### src/rtl/event_led_stretcher.sv
// rtl/event_led_stretcher.sv - stretches event strobes into visible active-low LED blinks
// with a saturating queue of events that arrive while a blink is in progress.
module event_led_stretcher #(
    parameter int SYSTEM_CLOCK = 50000000,
    parameter int ON_CYCLES    = SYSTEM_CLOCK / 20,
    parameter int OFF_CYCLES   = SYSTEM_CLOCK / 20,
    parameter int PEND_W       = 4
) (
    input  logic              clk_i,
    input  logic              reset_i,
    input  logic              event_i,
    input  logic              clear_i,
    output logic              led_n_o,
    output logic              busy_o,
    output logic [PEND_W-1:0] pending_o,
    output logic              overflow_o
);

    localparam int MAX_CYCLES = (ON_CYCLES > OFF_CYCLES) ? ON_CYCLES : OFF_CYCLES;
    localparam int TIMER_W    = $clog2(MAX_CYCLES + 1);
    localparam logic [TIMER_W-1:0] ON_LOAD  = TIMER_W'(ON_CYCLES - 1);
    localparam logic [TIMER_W-1:0] OFF_LOAD = TIMER_W'(OFF_CYCLES - 1);
    localparam logic [PEND_W-1:0]  PEND_MAX = '1;

    typedef enum logic [1:0] {IDLE, ON, OFF} state_t;

    state_t             state, state_next;
    logic [TIMER_W-1:0] timer, timer_next;
    logic [PEND_W-1:0]  pending, pending_next;
    logic               overflow, overflow_next;
    logic               led_n, led_n_next;
    logic               busy, busy_next;
    logic               ev_q;
    logic               rise;
    logic               queue_rise;

    assign rise = event_i & ~ev_q;

    always_ff @(posedge clk_i) begin
        if (reset_i) begin
            state    <= IDLE;
            timer    <= '0;
            pending  <= '0;
            overflow <= 1'b0;
            led_n    <= 1'b1;
            busy     <= 1'b0;
        end else begin
            state    <= state_next;
            timer    <= timer_next;
            pending  <= pending_next;
            overflow <= overflow_next;
            led_n    <= led_n_next;
            busy     <= busy_next;
        end
        // Tracking the input during reset keeps a level held across release from counting.
        ev_q <= event_i;
    end

    always_comb begin
        state_next    = state;
        timer_next    = timer;
        pending_next  = pending;
        overflow_next = overflow & ~clear_i;
        queue_rise    = 1'b0;
        case (state)
            IDLE: begin
                // A rise here is either the event being blinked or offsets the dequeue.
                if (rise || (pending != '0)) begin
                    state_next = ON;
                    timer_next = ON_LOAD;
                    if (!rise) begin
                        pending_next = pending - 1'b1;
                    end
                end
            end
            ON: begin
                queue_rise = rise;
                if (timer == '0) begin
                    state_next = OFF;
                    timer_next = OFF_LOAD;
                end else begin
                    timer_next = timer - 1'b1;
                end
            end
            OFF: begin
                queue_rise = rise;
                if (timer == '0) begin
                    state_next = IDLE;
                end else begin
                    timer_next = timer - 1'b1;
                end
            end
            default: begin
                state_next = IDLE;
            end
        endcase
        if (queue_rise) begin
            if (pending == PEND_MAX) begin
                overflow_next = 1'b1;
            end else begin
                pending_next = pending + 1'b1;
            end
        end
        led_n_next = (state_next != ON);
        busy_next  = (state_next != IDLE);
    end

    always_comb begin
        led_n_o    = led_n;
        busy_o     = busy;
        pending_o  = pending;
        overflow_o = overflow;
    end

endmodule

### config.mk
export PLATFORM = ihp-sg13g2
export DESIGN_NAME = event_led_stretcher
export DESIGN_NICKNAME = d
export VERILOG_FILES = /design/src/rtl/event_led_stretcher.sv
export SDC_FILE = /design/constraint.sdc
export NUM_CORES = 1
export LEC_CHECK = 0
export BUFFER_PORTS_ARGS = -buffer_cell sg13g2_buf_2
export CAP_MARGIN = 10
export CORE_MARGIN = 24
export CORE_UTILIZATION = 40
export CTS_BUF_LIST = sg13g2_buf_16
export DETAILED_ROUTE_END_ITERATION = 7
export GPL_TIMING_DRIVEN = 0
export PLACE_DENSITY = 0.62
export SLEW_MARGIN = 20
export SYNTH_ARGS = -nofsm -noshare
export SYNTH_HDL_FRONTEND = slang
export SYNTH_SLANG_ARGS = --single-unit
### constraint.sdc
create_clock -name clk_i -period 1.7 [get_ports clk_i]
set_clock_uncertainty 0.1 [all_clocks]
set_input_delay 0.085 -clock clk_i [delete_from_list [all_inputs] [get_ports clk_i]]
set_output_delay 0.085 -clock clk_i [all_outputs]
set_load 0.05 [all_outputs]
### ihp-sg13g2_excerpts/config.mk
# Excerpt of ihp-sg13g2/config.mk
# The design's config.mk overrides what is set with ?=.
export DONT_USE_CELLS += \
sg13g2_lgcp_1 \
sg13g2_sighold \
sg13g2_slgcp_1 \
sg13g2_dfrbp_2
export MIN_ROUTING_LAYER    ?= Metal2
export MAX_ROUTING_LAYER    ?= Metal5
### ihp-sg13g2_excerpts/tech.lef
# Excerpt of ihp-sg13g2/lef/sg13g2_tech.lef
LAYER Metal2
  TYPE ROUTING ;
  DIRECTION VERTICAL ;
  PITCH 0.48 ;
  WIDTH 0.20 ;
END Metal2
LAYER Metal3
  TYPE ROUTING ;
  DIRECTION HORIZONTAL ;
  PITCH 0.42 ;
  WIDTH 0.20 ;
END Metal3
LAYER Metal4
  TYPE ROUTING ;
  DIRECTION VERTICAL ;
  PITCH 0.48 ;
  WIDTH 0.20 ;
END Metal4
LAYER Metal5
  TYPE ROUTING ;
  DIRECTION HORIZONTAL ;
  PITCH 0.42 ;
  WIDTH 0.20 ;
END Metal5
# Excerpt of ihp-sg13g2/lef/sg13g2_stdcell.lef
SITE CoreSite
  CLASS CORE ;
  SIZE 0.48 BY 3.78 ;
END CoreSite
### ihp-sg13g2_excerpts/setRC.tcl
# Excerpt of ihp-sg13g2/setRC.tcl
# Resistance in kohm and capacitance in pF, per um of wire. Final timing uses extracted values instead.
set_layer_rc -layer Metal2 -resistance 2.53519E-03 -capacitance 1.69121E-04
set_layer_rc -layer Metal3 -resistance 1.54329E-03 -capacitance 1.82832E-04
set_layer_rc -layer Metal4 -resistance 6.31424E-04 -capacitance 1.66454E-04
set_layer_rc -layer Metal5 -resistance 6.84051E-04 -capacitance 8.57431E-05
set_wire_rc -signal -resistance 2.07259E-03 -capacitance 1.73072E-04
set_wire_rc -clock -resistance 2.48603E-03 -capacitance 1.44812E-04
### ihp-sg13g2_excerpts/cells.lib
/* Parts of the Liberty data used for synthesis and timing (excerpt, values as in the source). It
   holds, for a selection of cell families, the type with the most instances after synthesis of the
   first run. Some cells of the worst setup path after layout of the first run are included. Delay
   tables are given for some arcs of that path. The other tables are samples, cut to their first
   index points. Other cells, attributes and tables are omitted. */
/* ihp-sg13g2/lib/sg13g2_stdcell_typ_1p20V_25C.lib */
library (sg13g2_stdcell_typ_1p20V_25C) {
  delay_model : table_lookup;
  capacitive_load_unit (1,pf);
  leakage_power_unit : "1pW";
  time_unit : "1ns";
  voltage_unit : "1V";
  input_threshold_pct_fall : 50;
  input_threshold_pct_rise : 50;
  nom_temperature : 25;
  nom_voltage : 1.2;
  output_threshold_pct_fall : 50;
  output_threshold_pct_rise : 50;
  slew_lower_threshold_pct_fall : 20;
  slew_lower_threshold_pct_rise : 20;
  slew_upper_threshold_pct_fall : 80;
  slew_upper_threshold_pct_rise : 80;
  operating_conditions (sg13g2_stdcell_typ_1p20V_25C) {
    process : 1;
    temperature : 25;
    voltage : 1.2;
  }
  power_lut_template (POWER_7x7ds1) {
    variable_1 : input_transition_time;
    variable_2 : total_output_net_capacitance;
  }
  lu_table_template (TIMING_DELAY_7x7ds1) {
    variable_1 : input_net_transition;
    variable_2 : total_output_net_capacitance;
  }
  power_lut_template (passive_POWER_7x1ds1) {
    variable_1 : input_transition_time;
  }
  cell (sg13g2_a21oi_1) {
    area : 9.072;
    cell_leakage_power : 114.477;
    pin (Y) {
      direction : "output";
      function : "!((A1*A2)+B1)";
      internal_power () {
        related_pin : "B1";
        rise_power (POWER_7x7ds1) {
          index_1 ("0.0186, 0.0966");
          index_2 ("0.001, 0.0234");
          values ( \
            "0.00220478, 0.00264468", \
            "0.00214634, 0.00240001" \
          );
        }
      }
    }
    pin (A1) {
      direction : "input";
      capacitance : 0.00301392;
    }
    pin (A2) {
      direction : "input";
      capacitance : 0.00304949;
    }
    pin (B1) {
      direction : "input";
      capacitance : 0.00287829;
    }
  }
  cell (sg13g2_and2_1) {
    area : 9.072;
    pin (X) {
      direction : "output";
      function : "(A*B)";
      timing () {
        related_pin : "B";
        timing_sense : positive_unate;
        timing_type : combinational;
        cell_fall (TIMING_DELAY_7x7ds1) {
          index_1 ("0.0186, 0.0966, 0.174, 0.3294, 0.6408, 1.263, 2.5074");
          index_2 ("0.001, 0.0234, 0.039, 0.0648, 0.108, 0.18, 0.3");
          values ( \
            "0.0614448, 0.117965, 0.153018, 0.210706, 0.306659, 0.466508, 0.732921", \
            "0.0973659, 0.155017, 0.190214, 0.247848, 0.344, 0.503835, 0.770086", \
            "0.120862, 0.179861, 0.215178, 0.272913, 0.36892, 0.528953, 0.795142", \
            "0.154212, 0.216689, 0.252002, 0.309939, 0.406068, 0.566132, 0.832455", \
            "0.199945, 0.269128, 0.304506, 0.362277, 0.458214, 0.618285, 0.88465", \
            "0.256306, 0.336777, 0.373573, 0.431159, 0.526749, 0.68673, 0.952606", \
            "0.325908, 0.424188, 0.463893, 0.524454, 0.62005, 0.77953, 1.04597" \
          );
        }
      }
    }
    pin (A) {
      direction : "input";
      capacitance : 0.00254256;
    }
    pin (B) {
      direction : "input";
      capacitance : 0.00253612;
    }
  }
  cell (sg13g2_buf_1) {
    area : 7.2576;
    pin (X) {
      direction : "output";
      function : "A";
      timing () {
        related_pin : "A";
        timing_sense : positive_unate;
        timing_type : combinational;
        cell_fall (TIMING_DELAY_7x7ds1) {
          index_1 ("0.0186, 0.0966, 0.174, 0.3294, 0.6408, 1.263, 2.5074");
          index_2 ("0.001, 0.0234, 0.039, 0.0648, 0.108, 0.18, 0.3");
          values ( \
            "0.0526983, 0.107891, 0.142774, 0.200168, 0.296146, 0.455843, 0.722237", \
            "0.0854813, 0.142136, 0.177085, 0.234525, 0.330515, 0.491617, 0.756459", \
            "0.105421, 0.163464, 0.198522, 0.256115, 0.352066, 0.511884, 0.778005", \
            "0.132725, 0.194589, 0.229552, 0.287209, 0.383192, 0.54323, 0.809102", \
            "0.16867, 0.237272, 0.27227, 0.32979, 0.425438, 0.585066, 0.851331", \
            "0.212305, 0.292907, 0.329177, 0.387075, 0.482603, 0.641712, 0.908017", \
            "0.262584, 0.362418, 0.402889, 0.463657, 0.559591, 0.719389, 0.985341" \
          );
        }
      }
    }
    pin (A) {
      direction : "input";
      capacitance : 0.00226339;
    }
  }
  cell (sg13g2_dfrbpq_1) {
    area : 48.9888;
    cell_leakage_power : 510.516;
    pin (Q) {
      direction : "output";
      function : "IQ";
    }
    pin (CLK) {
      direction : "input";
      capacitance : 0.00276968;
      internal_power () {
        rise_power (passive_POWER_7x1ds1) {
          index_1 ("0.0186, 0.0966, 0.174");
          values ( \
            "0.0110468, 0.0106605, 0.0106869" \
          );
        }
      }
    }
    pin (D) {
      direction : "input";
      capacitance : 0.00141962;
    }
    pin (RESET_B) {
      direction : "input";
      capacitance : 0.00508666;
    }
    ff (IQ,IQN) {
      clear : "RESET_B'";
      clocked_on : "CLK";
      next_state : "D";
    }
  }
  cell (sg13g2_inv_1) {
    area : 5.4432;
    cell_leakage_power : 63.0032;
    pin (Y) {
      direction : "output";
      function : "!(A)";
    }
    pin (A) {
      direction : "input";
      capacitance : 0.00286745;
    }
  }
  cell (sg13g2_nor2_1) {
    area : 7.2576;
    cell_leakage_power : 82.9235;
    pin (Y) {
      direction : "output";
      function : "!(A+B)";
    }
    pin (A) {
      direction : "input";
      capacitance : 0.00304068;
    }
    pin (B) {
      direction : "input";
      capacitance : 0.00291906;
    }
  }
  cell (sg13g2_o21ai_1) {
    area : 9.072;
    cell_leakage_power : 126.64;
    pin (Y) {
      direction : "output";
      function : "!((A1+A2)*B1)";
    }
    pin (A1) {
      direction : "input";
      capacitance : 0.00337155;
    }
    pin (A2) {
      direction : "input";
      capacitance : 0.0033406;
    }
    pin (B1) {
      direction : "input";
      capacitance : 0.00320963;
    }
  }
}
# --- Yosys cells after proc, flatten, opt, wreduce, memory -nomap -nowiden ---
# Index checks and enable logic that the tools add are counted.
word_totals:
  input_bits: 4
  register_bits: 32
  word_cells: 44
  output_inout_bits: 7
op_classes:
  muxes: 16
  n_reduce_logical: 8
  add_sub_neg: 3
  n_eq_ne: 6
  n_bitwise: 4
ops:
  columns: ["cell", "n"]
  rows:
  - ["two-way mux 22 bit", 3]
  - ["case mux 22 bit (3 select lines)", 1]
  - ["zero test 22 bit", 1]
  - ["subtractor 22 x 1 -> 22 bit (second input constant)", 1]
  - ["two-way mux 4 bit", 5]
  - ["two-way mux 2 bit", 3]
  - ["case mux 2 bit (3 select lines)", 1]
  - ["adder 4 x 1 -> 4 bit (second input constant)", 1]
  - ["equality test 4 bit (second input constant)", 1]
  - ["inequality test 2 bit (second input constant)", 2]
  - ["nonzero test 4 bit", 1]
  - ["subtractor 4 x 1 -> 4 bit (second input constant)", 1]
  - ["two-way mux 1 bit", 3]
  - ["AND reduction 3 bit", 1]
  - ["nonzero test 3 bit", 1]
  - ["bitwise AND 1 bit", 2]
  - ["equality test 2 x 1 -> 1 bit (second input constant)", 1]
  - ["equality test 2 bit (second input constant)", 1]
  - ["zero test 2 bit", 1]
  - ["inequality test 2 x 1 -> 1 bit (second input constant)", 1]
  - ["NOT 1 bit", 2]
  - ["nonzero test 2 bit", 1]
  - ["OR reduction 2 bit", 1]
  - ["logical OR 1 bit", 1]

# --- Logic depth before layout (Yosys ltp) ---
# Gate-level depths: netlist of the first run.
depth:
  word_depth: 7
  depth_mapped: 7

# --- Worst setup path after synthesis of the first run ---
# OpenSTA, ideal clock, no wires.
synth_timing:
  path_type: "register to register"
  from: "register pending[0] (netlist: pending_o[0])"
  to: "register timer[18]"
  path_slack_ns: 0.323
  stages_incl_launch_ff: 8
  period_less_slack_ns: 1.377
  t_arrival_ns: 1.143
  required_time_ns: 1.467
  path_cell_list: "dfrbpq_1 -> buf_1 -> or3_1 -> or4_1 -> and2_1 -> buf_2 -> nor2_2 -> a221oi_1"
synth_between:
  elab_chain_len: 4
synth_lines:
  columns: ["item", "line", "source"]
  rows:
  - ["start: declaration", "29", "logic [PEND_W-1:0] pending, pending_next;"]
  - ["start signal: assignment", "50", "pending <= pending_next;"]
  - ["nonzero test 4 bit", "68", "if (rise || (pending != '0)) begin"]
  - ["logical OR 1 bit", "68", null]
  - ["inequality test 2 bit (no source line)", null, null]
  - ["AND reduction 3 bit (no source line)", null, null]
  - ["end signal: assignment", "49", "timer <= timer_next;"]
  - ["end: declaration", "28", "logic [TIMER_W-1:0] timer, timer_next;"]
# Every way passes these cells.
# A chain may end at the register's enable or synchronous reset.

# --- Worst setup path in the final report of the first run ---
# Ends and elaborated chain as after synthesis.

# --- Cells and area after synthesis of the first run, for the excerpt's cell types ---
synth_cells_by_type:
  columns: ["cell_type", "n", "area_um2"]
  rows:
  - ["dfrbpq_1", 32, 1567.6]
  - ["inv_1", 18, 98.0]
  - ["nor2_1", 16, 116.1]
  - ["a21oi_1", 15, 136.1]
  - ["o21ai_1", 14, 127.0]
  - ["buf_1", 8, 58.1]
  - ["and2_1", 5, 45.4]
  - ["other types (27)", 124, 1329.7]
  - ["all cells", 232, 3477.9]

# --- Cell delays on the worst setup path of the routed design of the first run ---
# Extracted parasitics: loads include the wires, and delays are computed at the effective capacitance, not at the whole load.
layout_path_start:
  path_type: "register to register"
  launch_clk_at_ns: 0.1576
layout_path_arcs:
  columns: ["cell_type", "pins", "edge_in_out", "input_wire_delay_ns", "input_transition_ns", "fanout", "output_load_pF", "arc_delay_ns"]
  rows:
  - ["dfrbpq_1", "CLK -> Q", "rise -> fall", 0.0000, 0.0196, 2, 0.0086, 0.1733]
  - ["buf_1", "A -> X", "fall -> fall", 0.0001, 0.0351, 3, 0.0112, 0.0850]
  - ["buf_1", "A -> X", "fall -> fall", 0.0001, 0.0437, 8, 0.0318, 0.1374]
  - ["or3_1", "A -> X", "fall -> fall", 0.0004, 0.1040, 2, 0.0076, 0.1838]
  - ["or4_1", "D -> X", "fall -> fall", 0.0000, 0.0470, 3, 0.0120, 0.1928]
  - ["and2_1", "B -> X", "fall -> fall", 0.0001, 0.0700, 1, 0.0036, 0.0918]
  - ["buf_2", "A -> X", "fall -> fall", 0.0000, 0.0237, 2, 0.0128, 0.0792]
  - ["buf_2", "A -> X", "fall -> fall", 0.0001, 0.0318, 8, 0.0456, 0.1266]
  - ["nor2_2", "A -> Y", "fall -> rise", 0.0009, 0.0822, 5, 0.0332, 0.1600]
  - ["a221oi_1", "A2 -> Y", "rise -> fall", 0.0004, 0.1562, 1, 0.0029, 0.1162]
layout_path_end:
  t_arrival_ns: 1.5059
  required_time_ns: 1.6218
  path_slack_ns: 0.1159

==> results of run 1 <==
## per-layer routing
metal / track usage [%] / wire length (µm)
Metal3: 8.125 / 3096
Metal2: 11.55 / 3274
Metal5: 0 / 0
Metal4: 0.2109 / 215
## power groups by stage
stage	Combinational (mW)	Sequential (mW)	Clock, mW
detailed placement	0.396	1.19	0
global placement	0.383	1.19	0
finish	0.412	1.18	1.03
global route	0.460	1.19	1.08
floorplan	0.296	1.18	0
CTS	0.401	1.18	1.05
## critical path, delay by kind of cell, from the launching register on
kind,cells,cell delay [ns]
AO/OA/AOI/OAI,1,0.12
buffers and inverters,4,0.43
flip-flops,1,0.17
AND/OR/NAND/NOR,4,0.62
## stage by stage
step,TNS (ns),power (mW),hold WS (ns)
after CTS,0,2.630,0.03063
after global routing,0,2.731,0.04328
after floorplan,0,1.479,0.01723
after detailed placement,-0.03946,1.583,0.08364
after global placement,0,1.569,0.08285
final,0,2.625,0.03447
## logic make-up (layout without fill, tap and decap cells)
group / after synthesis / in the layout / synth area share [%]
compound gates: 49 / 49 / 14.96
xor+xnor: 2 / 2 / 0.8347
buf+inv: 29 / 63 / 5.269
flops: 32 / 32 / 45.07
other cells: 1 / 32 / 0.2087
simple gates: 119 / 119 / 33.65
## layout by cell type, fill, tap and decap left out, drive strengths merged, types with 7 or more instances in the layout
cell type,count
a221oi,7
dfrbpq,32
nor2,17
nor4,13
a21oi,17
nand2,15
nand3,13
buf,44
inv,18
nor3,17
o21ai,14
a22oi,8
tiehi,32
## registers in the layout (all words and copies together), names as in the netlist
signal,count
overflow_o,1
ev_q,1
busy_o,1
timer,22
led_n_o,1
state,2
pending_o,4
## final timing paths
| check | endpoint | slack, ns |
|---|---|---|
| max | timer[18] | 0.12 |
| min | overflow_o | 0.03 |
| max reg2reg | timer[18] | 0.12 |
| min reg2reg | overflow_o | 0.20 |
## cell type report
type / count / area share [%]
tie: 32 / 5.353
buffer: 11 / 1.966
timing repair buffer: 25 / 5.019
sequential: 32 / 36.14
inverter: 18 / 2.258
clock buffer: 9 / 9.410
multi-input combinational: 170 / 39.86
## repair_timing
action                     in CTS  in global routing
resized for setup               0                  3
setup endpoints to repair       1                  9
setup buffers                   2                  3
hold endpoints to repair        1                  0
hold buffers                    1                  0
pin swaps                       1                  3
==> results.txt, run 1 <==
vias in the first global route: 1766
Main synth FF type: dfrbpq_1
site row count: 24
drt total wl: 6.586 mm
Port Buffer Count: 10
Remaining DRCs: 0
CTS buffer count: 9
dominant cell type by area after synthesis: dfrbpq_1
Core Box Area: 8448 µm²
Sw Share: 21.85%
Slew @ Worst Pin: 0.3562 ns
max_cap viols: 0
register area share after synthesis: 45.07%
Finished Layout Cells: 297
Worst Setup SP: pending_o[0]
CP endpoint kind: flop
cells along the critical path: buf_1, buf_1, or3_1, or4_1, and2_1, buf_2, buf_2, nor2_2, a221oi_1
Global Route Usage Sum: 4.872%
post-synth cell types: 34
total die area: 19950 µm²
Clk pwr share: 39.3%
Synth Cell Area: 3478 µm²
f_max: 631.3 MHz
Post-Layout Inst Area: 4338 µm²
Sequential Power Share: 45.0%
most common cell in the netlist: dfrbpq_1
Mapped Cells: 232
Final Core Density: 51.35%
final setup violating endpoints: 0
later-pin clock latency in the skew report: 0.16 ns
clock-pin slew on the worst setup and hold paths: 0.02 ns
Overflow after GRT: 0
data arrival time of the critical path: 1.51 ns
Worst EP required: 1.62 ns
Fillers: 474
post-synth top area share: 45.07%
synthesis-to-layout area growth: 24.73%
H-tree depth: 3
Sw Pwr: 0.5737 mW
Cells after DPL: 282
pwr/cell area: 605.2 nW/µm²
Place WS: -0.03946 ns
min Tclk post-route: 1.584 ns
Final ANT Viol Nets: 0
worst rel slew slack: 85.79%
Via Count: 1816
Initial DRC Count: 115
placed cell area: 3859 µm²
vias per cell: 6.114
wire length per cell: 22.18 µm
Die X-Extent: 141.3 µm
Multi-input gate area: 1729 µm²
Synth area leaders: dfrbpq_1 45%, a21oi_1 3.9%, nor3_1 3.9%
Int Pwr: 2.051 mW
YS warnings: 1
VDD IR max: 5.995 mV
Slew Limit Fails: 0
CP Launch Type: flop
Fin. Hold Viols: 0
register area: 1568 µm²
Clock Path Buffers: 2
Final HPWL DP: 4.891 mm
Leakage: 283.5 nW
synthesized area per cell: 14.99 µm²
I/O pins: 11
nets: 303
Initial Utilization: 41.17%
Synth top cells by count: 32 x dfrbpq_1, 18 x inv_1, 16 x nor2_1
Num Clock Sinks: 32
RSZ-0062 raised after global routing: false
worst hold path depth: 3
register bit total from synthesis: 32
root buf cell: buf_16
CP max stage delay: 0.19 ns
CP Max Fanout: 8
Hold Path Class: in2reg
share of layout cells above drive strength 1: 12.12%
die height: 141.3 µm
pin count of the biggest net entering global routing: 9
critical path class: reg2reg
fin crit share: 93.18%
status: finished clean
first-pass GRT wire length: 10.79 mm
initial antenna violation count: 0
Worst R2R Start: pending_o[0]
Pre-antenna DRT Iters: 4
ANT cells: 0
placer congestion estimate: 0.4908
Comb power frac: 15.7%
Tapcells: 0
CTS tree: done
max-fanout violation count: 0
slowest CP cell: or4_1
PnR worst setup slack: 0.1159 ns
R2R cell count: 9
Hold Path Origin: clear_i
(Power assumes the default switching activity.)
==> run 2, diff against run 1 <==
==> constraint.sdc (replaced) <==
create_clock -name clk_i -period 1.92 [get_ports clk_i]
set_clock_uncertainty 0.1 [all_clocks]
set_input_delay 0.096 -clock clk_i [delete_from_list [all_inputs] [get_ports clk_i]]
set_output_delay 0.096 -clock clk_i [all_outputs]
set_load 0.05 [all_outputs]
==> results.txt, run 2 (same netlist as run 1, synthesis figures left out) <==
Worst Setup EP: timer[18]
Slew @ Worst Pin: 0.3567 ns
vias in the first global route: 1765
VDD IR max: 5.307 mV
Global Route Usage Sum: 4.857%
vias per cell: 6.140
Hold Path Class: in2reg
Finished Layout Cells: 293
Worst EP required: 1.84 ns
clock-pin slew on the worst setup and hold paths: 0.02 ns
Clock Path Buffers: 2
commonest cells after routing, fill and taps aside: 32 x dfrbpq_1, 32 x tiehi, 18 x inv_1, 18 x buf_1, 16 x nor2_1
CP endpoint kind: flop
Worst R2R Start: pending_o[0]
Post-Layout Inst Area: 4291 µm²
H-tree depth: 3
CP Launch Type: input port
CTS tree: done
share of layout cells above drive strength 1: 10.92%
R2R cell count: 9
Remaining DRCs: 0
Die X-Extent: 141.3 µm
cells along the critical path: dlygate4sd3_1, buf_2, nor2b_1, or4_1, and2_1, buf_2, buf_1, nor2_2, a221oi_1
critical path class: in2reg
family with the most delay on the worst path: buffers and inverters
Core Box Area: 8448 µm²
Worst Path Buf+Inv: 4
f_max: 603.8 MHz
later-pin clock latency in the skew report: 0.16 ns
Pre-antenna DRT Iters: 4
I/O pins: 11
max-fanout violation count: 0
RSZ-0062 raised after global routing: false
Leakage: 286.0 nW
Fin. Hold Viols: 0
initial antenna violation count: 0
reg-to-reg slack, setup: 0.27 ns
CP Max Fanout: 8
first-pass GRT wire length: 10.76 mm
nets: 299
Overflow after GRT: 0
status: finished clean
Via Count: 1799
root buf cell: buf_16
Final Core Density: 50.79%
site row count: 24
synthesis-to-layout area growth: 23.37%
Final HPWL DP: 4.891 mm
CP max stage delay: 0.34 ns
min Tclk post-route: 1.656 ns
die height: 141.3 µm
data arrival time of the critical path: 1.57 ns
Cells after DPL: 282
ANT cells: 0
WHS: 0.04537 ns
PnR worst setup slack: 0.2637 ns
Num Clock Sinks: 32
Stages on worst setup path: 9
pwr/cell area: 540.2 nW/µm²
pin count of the biggest net entering global routing: 9
worst r2r dst: timer[18]
Slew Limit Fails: 0
Initial Utilization: 41.17%
placed cell area: 3859 µm²
largest register by flop count: timer
Initial DRC Count: 104
wire length per cell: 22.34 µm
Pwr Total: 2.318 mW
drt total wl: 6.547 mm
max_cap viols: 0
Place WS: 0.1805 ns
TNS Setup: 0 ns
Worst Setup SP: event_i
Hold Path Origin: clear_i
CTS buffer count: 9
slowest CP cell: dlygate4sd3_1
fin crit share: 86.27%
most used cell, CP: buf_2
Port Buffer Count: 10
Tapcells: 0
worst rel slew slack: 85.77%
placer congestion estimate: 0.4908
Final ANT Viol Nets: 0
Largest register FFs: 22
final setup violating endpoints: 0
total die area: 19950 µm²
## run 2: timing repair
action	in CTS	in global routing
setup buffers	0	1
endpoints found under the setup margin	0	1
hold buffers	1	0
gates resized for setup	0	0
hold endpoints to repair	1	0
## run 2: how the worst min path moves through the flow
stage / end / slack, ns / cells after the start
2_1_floorplan: ev_q / 0.03 / 0
3_3_place_gp: ev_q / 0.09 / 1
3_5_place_dp: ev_q / 0.09 / 1
4_1_cts: overflow_o / 0.04 / 3
5_1_grt: overflow_o / 0.05 / 3
6_report: overflow_o / 0.05 / 3
## run 2: worst reg2reg max path, stage by stage (launching register included)
cell and delay (ns):
dfrbpq_1 0.17, buf_1 0.09, buf_1 0.14, or3_1 0.19, or4_1 0.19, and2_1 0.09, buf_2 0.08, buf_1 0.16
nor2_2 0.18, a221oi_1 0.12
## run 2: layout make-up
cell class | instances | area [µm²]
Fill cell | 475 | 4157
Multi-Input combinational cell | 170 | 1720
Sequential cell | 32 | 1568
Clock buffer | 9 | 408.2
Tie cell | 32 | 232.2
Timing Repair Buffer | 21 | 179.6
Inverter | 18 | 97.98
Buffer | 11 | 85.28
## run 2: power breakdown
group	internal, mW	switching, mW
clock	0.679	0.235
sequential	1.00	0.0424
combinational	0.132	0.227
## run 2: routing by layer
layer	vias up	share of wire, %	global-route usage [%]	routed length (µm)
Metal1	964	-	-	-
Metal2	806	51	11.55	3325
Metal3	29	46	8.071	3027
Metal4	0	2.9	0.2109	193
Metal5	-	0	0	0
